===== src/rtl/icache_pkg.sv =====
// Shared definitions for the direct-mapped instruction cache: state encoding,
// default geometry and address-field width helpers.
package icache_pkg;

    typedef enum logic {
        ICACHE_IDLE   = 1'b0,
        ICACHE_REFILL = 1'b1
    } icache_state_t;

    localparam int unsigned DEFAULT_LINES      = 16;
    localparam int unsigned DEFAULT_LINE_WORDS = 4;

    // Width of the word-in-line field.
    function automatic int unsigned off_bits(input int unsigned line_words);
        return $clog2(line_words);
    endfunction

    // Width of the line-index field.
    function automatic int unsigned idx_bits(input int unsigned lines);
        return $clog2(lines);
    endfunction

    // Width of the tag field for a 32-bit byte address.
    function automatic int unsigned tag_bits(input int unsigned lines, input int unsigned line_words);
        return 32 - 2 - $clog2(lines) - $clog2(line_words);
    endfunction

endpackage


===== src/rtl/icache_data_ram.sv =====
// Cache data word array: asynchronous read port, synchronous write port, no reset.
module icache_data_ram #(
    parameter int unsigned DEPTH = 64,
    parameter int unsigned AW    = 6
) (
    input  logic          clk,
    input  logic          we,
    input  logic [AW-1:0] waddr,
    input  logic [31:0]   wdata,
    input  logic [AW-1:0] raddr,
    output logic [31:0]   rdata
);

    logic [31:0] mem [DEPTH];

    always_ff @(posedge clk) begin
        if (we) begin
            mem[waddr] <= wdata;
        end
    end

    assign rdata = mem[raddr];

endmodule


===== src/rtl/icache.sv =====
// Direct-mapped read-only instruction cache; hits answer in the strobe cycle,
// misses refill a full line from backing memory while holding the core busy.
module icache
    import icache_pkg::*;
#(
    parameter int unsigned LINES      = DEFAULT_LINES,
    parameter int unsigned LINE_WORDS = DEFAULT_LINE_WORDS
) (
    input  logic        clk,
    input  logic        rst,
    input  logic [31:0] cpu_addr,
    input  logic        cpu_rstrb,
    output logic [31:0] cpu_rdata,
    output logic        cpu_rbusy,
    output logic [31:0] mem_addr,
    output logic        mem_rstrb,
    input  logic [31:0] mem_rdata,
    input  logic        mem_rbusy,
    input  logic        invalidate,
    output logic [31:0] miss_count
);

    localparam int unsigned OFF  = off_bits(LINE_WORDS);
    localparam int unsigned IDX  = idx_bits(LINES);
    localparam int unsigned TAGW = tag_bits(LINES, LINE_WORDS);
    localparam int unsigned AW   = OFF + IDX;

    logic [OFF-1:0]  word;
    logic [IDX-1:0]  index;
    logic [TAGW-1:0] tag;
    logic [1:0]      unused_addr_bits;

    assign word             = cpu_addr[OFF+1:2];
    assign index            = cpu_addr[OFF+IDX+1:OFF+2];
    assign tag              = cpu_addr[31:OFF+IDX+2];
    assign unused_addr_bits = cpu_addr[1:0];

    icache_state_t   state;
    logic [LINES-1:0] valid;
    logic [TAGW-1:0] tag_ram [LINES];
    logic [TAGW-1:0] rtag;
    logic [IDX-1:0]  rindex;
    logic [OFF-1:0]  cnt;
    logic            inval_pending;

    logic hit;
    logic cpu_ok;
    logic last_word;
    logic ram_we;

    // Lookup; any pending flush forces the access to report busy.
    always_comb begin
        hit       = valid[index] && (tag_ram[index] == tag);
        cpu_ok    = (state == ICACHE_IDLE) && hit && !invalidate && !inval_pending;
        last_word = (cnt == OFF'(LINE_WORDS - 1));
        ram_we    = (state == ICACHE_REFILL) && !mem_rbusy;
    end

    assign cpu_rbusy = rst || (cpu_rstrb && !cpu_ok);

    icache_data_ram #(
        .DEPTH (LINES * LINE_WORDS),
        .AW    (AW)
    ) u_data_ram (
        .clk   (clk),
        .we    (ram_we),
        .waddr ({rindex, cnt}),
        .wdata (mem_rdata),
        .raddr ({index, word}),
        .rdata (cpu_rdata)
    );

    // Tags need no reset: valid bits gate every use.
    always_ff @(posedge clk) begin
        if (!rst && ram_we && last_word) begin
            tag_ram[rindex] <= rtag;
        end
    end

    // Control FSM with registered memory-side outputs.
    always_ff @(posedge clk) begin
        if (rst) begin
            state         <= ICACHE_IDLE;
            valid         <= '0;
            mem_rstrb     <= 1'b0;
            mem_addr      <= '0;
            miss_count    <= '0;
            cnt           <= '0;
            inval_pending <= 1'b0;
            rtag          <= '0;
            rindex        <= '0;
        end else begin
            case (state)
                ICACHE_IDLE: begin
                    if (invalidate || inval_pending) begin
                        valid         <= '0;
                        inval_pending <= 1'b0;
                    end else if (cpu_rstrb && !hit) begin
                        rtag       <= tag;
                        rindex     <= index;
                        cnt        <= '0;
                        miss_count <= miss_count + 32'd1;
                        mem_rstrb  <= 1'b1;
                        mem_addr   <= {tag, index, {OFF{1'b0}}, 2'b00};
                        state      <= ICACHE_REFILL;
                    end
                end
                ICACHE_REFILL: begin
                    if (invalidate) begin
                        inval_pending <= 1'b1;
                    end
                    if (!mem_rbusy) begin
                        cnt      <= cnt + OFF'(1);
                        mem_addr <= {rtag, rindex, cnt + OFF'(1), 2'b00};
                        if (last_word) begin
                            valid[rindex] <= !inval_pending && !invalidate;
                            mem_rstrb     <= 1'b0;
                            state         <= ICACHE_IDLE;
                        end
                    end
                end
                default: state <= ICACHE_IDLE;
            endcase
        end
    end

endmodule


===== config.mk =====
export PLATFORM = ihp-sg13g2
export DESIGN_NAME = icache
export DESIGN_NICKNAME = d
export VERILOG_FILES = /design/src/rtl/icache_pkg.sv /design/src/rtl/icache_data_ram.sv /design/src/rtl/icache.sv
export SDC_FILE = /design/constraint.sdc
export NUM_CORES = 2
export LEC_CHECK = 0
export BUFFER_PORTS_ARGS = -buffer_cell sg13g2_buf_1
export CAP_MARGIN = 15
export CELL_PAD_IN_SITES_DETAIL_PLACEMENT = 1
export CELL_PAD_IN_SITES_GLOBAL_PLACEMENT = 2
export CORE_MARGIN = 22
export CORE_UTILIZATION = 49
export CTS_CLUSTER_DIAMETER = 100
export DETAILED_ROUTE_END_ITERATION = 10
export MAX_ROUTING_LAYER = Metal4
export PLACE_DENSITY_LB_ADDON = 0.1
export SYNTH_ARGS = -nofsm -noshare
export SYNTH_HDL_FRONTEND = slang
export SYNTH_SLANG_ARGS = --single-unit

===== constraint.sdc =====
create_clock -name clk -period 2.5 [get_ports clk]
set_input_delay 0.125 -clock clk [delete_from_list [all_inputs] [get_ports clk]]
set_output_delay 0.125 -clock clk [all_outputs]
set_load 0.05 [all_outputs]

# Word level (Yosys, flattened, before mapping)
# Memories as Yosys holds them, arrays and structs flattened.
# Index checks and enable logic that the tools add are counted.
dict set report totals {
  inputBits 69
  mem_count 2
  mem_bits_rw 2432
  regBits 113
}
dict set report op_classes {
  n_eq_ne 8
  n_reduce_logical 24
  muxes 34
  bitwise 2
  add_sub_neg 2
  order_cmp 3
}
# memory depth word_bits rd rd_ports_with_merged_regs wr line
set mem_list {}
lappend mem_list {u_data_ram.mem 64 32 1 0 1 icache_data_ram.sv:14} ;# logic [31:0] mem [DEPTH];
lappend mem_list {tag_ram 16 24 1 0 1 icache.sv:40} ;# logic [TAGW-1:0] tag_ram [LINES];
# op count
set ops {}
lappend ops {{two-way mux 32 bit} 3}
lappend ops {{case mux 32 bit (2 select lines)} 1}
lappend ops {{two-way mux 16 bit} 3}
lappend ops {{adder 32 x 1 -> 32 bit, second input constant} 1}
lappend ops {{case mux 16 bit (2 select lines)} 1}
lappend ops {{== test 24 bit} 1}
lappend ops {{bitwise mux 16 bit} 1}
lappend ops {{two-way mux 1 bit} 16}
lappend ops {{logical AND 1 bit} 11}
lappend ops {{less-than comparator 4 x 5 -> 1 bit, second input constant} 2}
lappend ops {{AND reduction 3 bit} 3}
lappend ops {{logical NOT 1 bit} 6}
lappend ops {{two-way mux 2 bit} 3}
lappend ops {{inequality test 2 x 1 -> 1 bit, second input constant} 3}
lappend ops {{inequality test 2 bit, second input constant} 3}
lappend ops {{case mux 1 bit (2 select lines)} 3}
lappend ops {{binary-select mux 1 bit (select 4 bit)} 1}
lappend ops {{demux 1 bit (select 4 bit)} 1}
lappend ops {{>= comparator 4 x 1 -> 1 bit, second input constant} 1}
lappend ops {{case mux 2 bit (2 select lines)} 1}
lappend ops {{AND reduction 4 bit} 1}
lappend ops {{adder 2 x 1 -> 2 bit, second input constant} 1}
lappend ops {{== test 2 bit, second input constant} 1}
lappend ops {{logical OR 1 bit} 2}
lappend ops {{other kinds (2)} 3}

# Logic depth before layout (Yosys ltp)
dict set report depth {
  depth_word 9
  ltp_mapped 17
}

# Cells and area by module
# A second synthesis with hierarchy kept.
dict set report unflattened {
  cells_unflattened 7721
  hier_area_um2 218175.5
}
# module instances cells_per_inst area_each_um2
set by_module_without_submodules {}
lappend by_module_without_submodules {icache_data_ram 1 5869 174170.9}
lappend by_module_without_submodules {icache 1 1852 44004.6}

# Least setup slack after synthesis
# No wires, ideal clock.
dict set report synth_timing {
  path_type {input to register}
  from {input port cpu_addr[6]}
  to {register mem_addr[12]}
  path_buffers 6
  setup_time_ns 0.138
  stages 15
  arrival_time_ns 1.870
  slack_ns 0.492
  cell_sequence {buf_16 -> buf_8 -> mux4_1 -> mux4_1 -> xor2_1 -> nor4_1 -> nand4_1 -> nor4_2 -> a21o_2 -> buf_8 -> nand2b_2 -> buf_4 -> buf_16 -> buf_16 -> a221oi_1}
}
dict set report synth_between {
  elab_chain_len 7
}
# element line
set synth_rtl {}
lappend synth_rtl {{start: declaration} icache.sv:11} ;# input logic [31:0] cpu_addr,
lappend synth_rtl {{memory read (16 x 24 bit) / binary-select mux 1 bit (select 4 bit) (equally long branches)} -}
lappend synth_rtl {{== test 24 bit / two-way mux 1 bit (equally long branches)} icache.sv:53} ;# hit = valid[index] && (tag_ram[index] == tag);
lappend synth_rtl {{logical AND 1 bit (*)} icache.sv:53}
lappend synth_rtl {{logical NOT 1 bit (*)} icache.sv:98} ;# end else if (cpu_rstrb && !hit) begin
lappend synth_rtl {{logical AND 1 bit (*)} icache.sv:98}
lappend synth_rtl {{inequality test 2 x 1 -> 1 bit (no line) (*)} -}
lappend synth_rtl {{AND reduction 3 bit (no line) (*)} -}
lappend synth_rtl {{end signal: assignment} icache.sv:104} ;# mem_addr <= {tag, index, {OFF{1'b0}}, 2'b00};
lappend synth_rtl {{end signal: assignment} icache.sv:114} ;# mem_addr <= {rtag, rindex, cnt + OFF'(1), 2'b00};
lappend synth_rtl {{end: declaration} icache.sv:15} ;# output logic [31:0] mem_addr,
# Every way passes the cells marked *; elsewhere a longest branch is shown, timed or not. The select of a mux whose other input is x is not followed.
# A chain may end at the register's enable or synchronous reset.

# Worst setup path after layout
dict set report layout_timing {
  from {memory tag_ram[13][17] in the netlist's numbering}
  to {output port cpu_rbusy}
}
dict set report layout_between {
  elab_chain_len 9
}
# element line
set layout_rtl {}
lappend layout_rtl {{start: declaration} icache.sv:40}
lappend layout_rtl {{memory read (16 x 24 bit)} -}
lappend layout_rtl {{== test 24 bit} icache.sv:53}
lappend layout_rtl {{logical AND 1 bit} icache.sv:53}
lappend layout_rtl {{logical AND 1 bit (3 in a row)} icache.sv:54} ;# cpu_ok = (state == ICACHE_IDLE) && hit && !invalidate && !inval_pending;
lappend layout_rtl {{logical NOT 1 bit} icache.sv:59} ;# assign cpu_rbusy = rst || (cpu_rstrb && !cpu_ok);
lappend layout_rtl {{logical AND 1 bit} icache.sv:59}
lappend layout_rtl {{logical OR 1 bit} icache.sv:59}
lappend layout_rtl {{end: declaration} icache.sv:14} ;# output logic cpu_rbusy,
# No other way between the ends.

==> flow_metrics.tcl <==
set metrics [dict create \
    finalCritPeriodShare_pct 111 \
    fillerInstances 23200 \
    grt_start_max_net_pins 17 \
    wl_metal4_mm 5.58 \
    start_util_pct 49.2 \
    synth_common_cells "2541 x dfrbpq_1, 2536 x mux2_1, 748 x mux4_1" \
    fin_util_pct 59.5 \
    ios 167 \
    cp_data_arrival_time_ps 2640 \
    h-tree-depth 6 \
    yosysTopAreaCell "dfrbpq_1" \
    rows 174 \
    drv_cap 0 \
    io_buffers 162 \
    violations "max-fanout violations, negative setup slack" \
    layout_setup_ws_ps -266 \
    syn_area_sq_um 213000 \
    crit_chain "mux4_1, mux4_1, xor2_1, buf_4, a221oi_1, nand4_1, buf_4, nor4_2, buf_2, and2_2, nand2_2, a21o_1, buf_8" \
    multi_input_comb_area_sq_um 81100 \
    final_nets 11100 \
    cpPeakStageDelay_ps 300 \
    synth_cell_type_count 38 \
    fp.dieArea_sq_um 495000 \
    peakVddDrop_v 0.00777 \
    drt_drc_violations_left 0 \
    hpwlAfterDp_mm 369 \
    drtIter0Drc 3116 \
    syn2layout_area_growth_pct 20.9 \
    max-clock-path-buffers 4 \
    ys.flop_type "dfrbpq_1" \
    grt_pass1_wl_mm 706 \
    endpoint_kind "primary output" \
    crit_type "flop to primary output" \
    pre_cts_ws_ps -279 \
    rsz0062_at_grt "true" \
    cts_made_buffers 400 \
    critPathLaunchType "flop" \
    clock_sinks 2541 \
    syn_avg_cell_area_sq_um 28.5 \
    root_buffer "buf_16" \
    worst_path_max_delay_cell "nand4_1" \
    cts_tree "built" \
    tap_cells 0 \
    timing.fmax_mhz 362 \
    clock_skew_ps 12.3 \
    drv_fanout 1 \
    p_leak_nw 12000 \
    setup_viol_count_final 71 \
    hold_path_class "primary input to flop" \
    gr-total-overflow 0 \
    crit_fanout 2 \
    ant_nets 0 \
    wl_per_cell_microns 45.2 \
    required_ps 2380 \
    grt_pass1_vias 77800 \
    clk_pin_slew_ps 20 \
    routed-via-count 69300 \
    die_x_microns 704 \
    gp_congestion 0.584 \
    synth_top_area_share_pct 58.3 \
    worstMarginPinSlew_ps 642 \
    routed_wl_mm 499 \
    drv_slew 0 \
    ys_top_cells_by_area "dfrbpq_1 58%, mux2_1 22%, mux4_1 13%" \
    slew-limit-headroom_pct 74.4 \
    final_cells 11000 \
    clk-insertion-delay-late_ps 470 \
    firstDrtPassIters 5 \
    fin_setup_tns_ps -3790 \
    status "finished with violations" \
    antenna_found_initial 10 \
    wl_metal2_mm 268 \
    wl_metal3_mm 225 \
    yosysMostFrequentCell "dfrbpq_1" \
    ys_ff_latch 2541 \
    final-seq-area_sq_um 124000 \
    synth_cells 7494 \
    via_per_inst 6.28 \
    drive_above_1_share_pct 9.15 \
    core-area_sq_um 434000 \
    hold_viol 0 \
    die_h_microns 704 \
    power_density_nw_per_um2 375 \
    min_period_ps 2770 \
    ys_seq_area_share_pct 58.3 \
    placedCellCount 10600 \
    yosysWarnings 1 \
    track_usage_pct 17.4 \
]
worst max-delay path: cells and delay by family, from the launching register on:
| family | cells | cell delay, ps |
|---|---|---|
| buffers and inverters | 4 | 500 |
| AND/OR/NAND/NOR | 4 | 680 |
| multiplexers | 2 | 400 |
| AO/OA/AOI/OAI | 2 | 300 |
| flip-flops | 1 | 180 |
| XOR/XNOR | 1 | 100 |
power breakdown:
group | switching, mW | total (mW) | internal (mW)
Combinational | 2.13 | 4.32 | 2.19
Clock | 12.6 | 36.0 | 23.4
Sequential | 0.276 | 56.4 | 56.1
Total | 15.0 | 96.7 | 81.7
metal layers:
metal / track usage, % / part of all wire (%)
Metal2: 30.4 / 54
Metal3: 20.9 / 45
Metal4: 0.174 / 1.1
Metal5: - / 0
cells by family after synthesis:
kind of cell / after synthesis / synth area share [%]
other: 2 / 0.00680
buffers and inverters: 961 / 3.67
xor gates and xnor gates: 26 / 0.177
and+or+nand+nor: 476 / 1.91
AOI/OAI and AO/OA: 204 / 0.966
muxes: 3284 / 34.9
DFF: 2541 / 58.3
placed cells by master (no fill, tap or decap), types with 4 or more instances in the layout:
cell type | Yosys | routed
buf_16 | 6 | 406
tiehi | 1 | 2541
xor2_1 | 13 | 13
mux4_1 | 748 | 748
nor3_1 | 34 | 33
nand2_1 | 123 | 122
mux2_1 | 2536 | 2536
nand3_1 | 18 | 18
buf_8 | 13 | 141
inv_1 | 24 | 27
dlygate4sd3_1 | 0 | 53
dfrbpq_1 | 2541 | 2540
nor4_1 | 9 | 8
buf_4 | 27 | 145
and4_1 | 4 | 4
o21ai_1 | 75 | 75
buf_1 | 746 | 881
a21oi_1 | 84 | 83
buf_2 | 144 | 304
or2_1 | 4 | 4
nand4_1 | 14 | 14
nor2b_1 | 39 | 39
nand2b_1 | 52 | 52
and2_1 | 29 | 28
a221oi_1 | 33 | 33
xnor2_1 | 13 | 13
or3_1 | 10 | 10
nor2_1 | 120 | 120
nand3b_1 | 11 | 11
a22oi_1 | 8 | 8
timing repair:
action	4_1_cts	5_1_grt
gates resized for setup	36	22
setup buffers	14	5
hold buffers	53	0
endpoints found under the setup margin	16	113
cloned	0	0
hold endpoints to repair	270	0
pin swaps	12	7
path summary, 6_finish.rpt:
kind                            end  slack, ps  cells past startpoint       startpoint
max                       cpu_rbusy       -270                     13  tag_ram[13][17]
min          u_data_ram.mem[60][11]        120                      2    mem_rdata[11]
max reg2reg            mem_addr[24]       -110                     16  tag_ram[13][17]
min reg2reg                valid[6]        310                      2         valid[6]
metrics by stage:
| step | power [mW] | hold WS [ps] | instance area [sq um] |
|---|---|---|---|
| 6_report | 96.7 | 124 | 258000 |
| 5_1_grt | 98.5 | 11.2 | 258000 |
| 4_1_cts | 96.7 | 3.74 | 258000 |
| 3_5_place_dp | 60.9 | 308 | 238000 |
| 3_3_place_gp | 60.9 | 304 | 238000 |
| 2_1_floorplan | 59.8 | 231 | 232000 |
registers in the layout, summed over array words and instances (netlist names):
register / count
mem_addr: 29
cnt: 1
u_data_ram.mem: 2048
mem_rstrb: 1
rtag: 24
rindex: 4
inval_pending: 1
state: 1
valid: 16
tag_ram: 384
miss_count: 32
cell type report:
cell class                      instances  area share (%)
Inverter                               25          0.0534
Antenna cell                            1         0.00211
Sequential cell                      2541            48.2
Timing Repair Buffer                 1528            6.06
Multi-Input combinational cell       3990            31.4
Clock buffer                          402            7.07
Clock inverter                          4         0.00914
Tie cell                             2543            7.15
No activity file was read; power rests on OpenSTA's default activity.
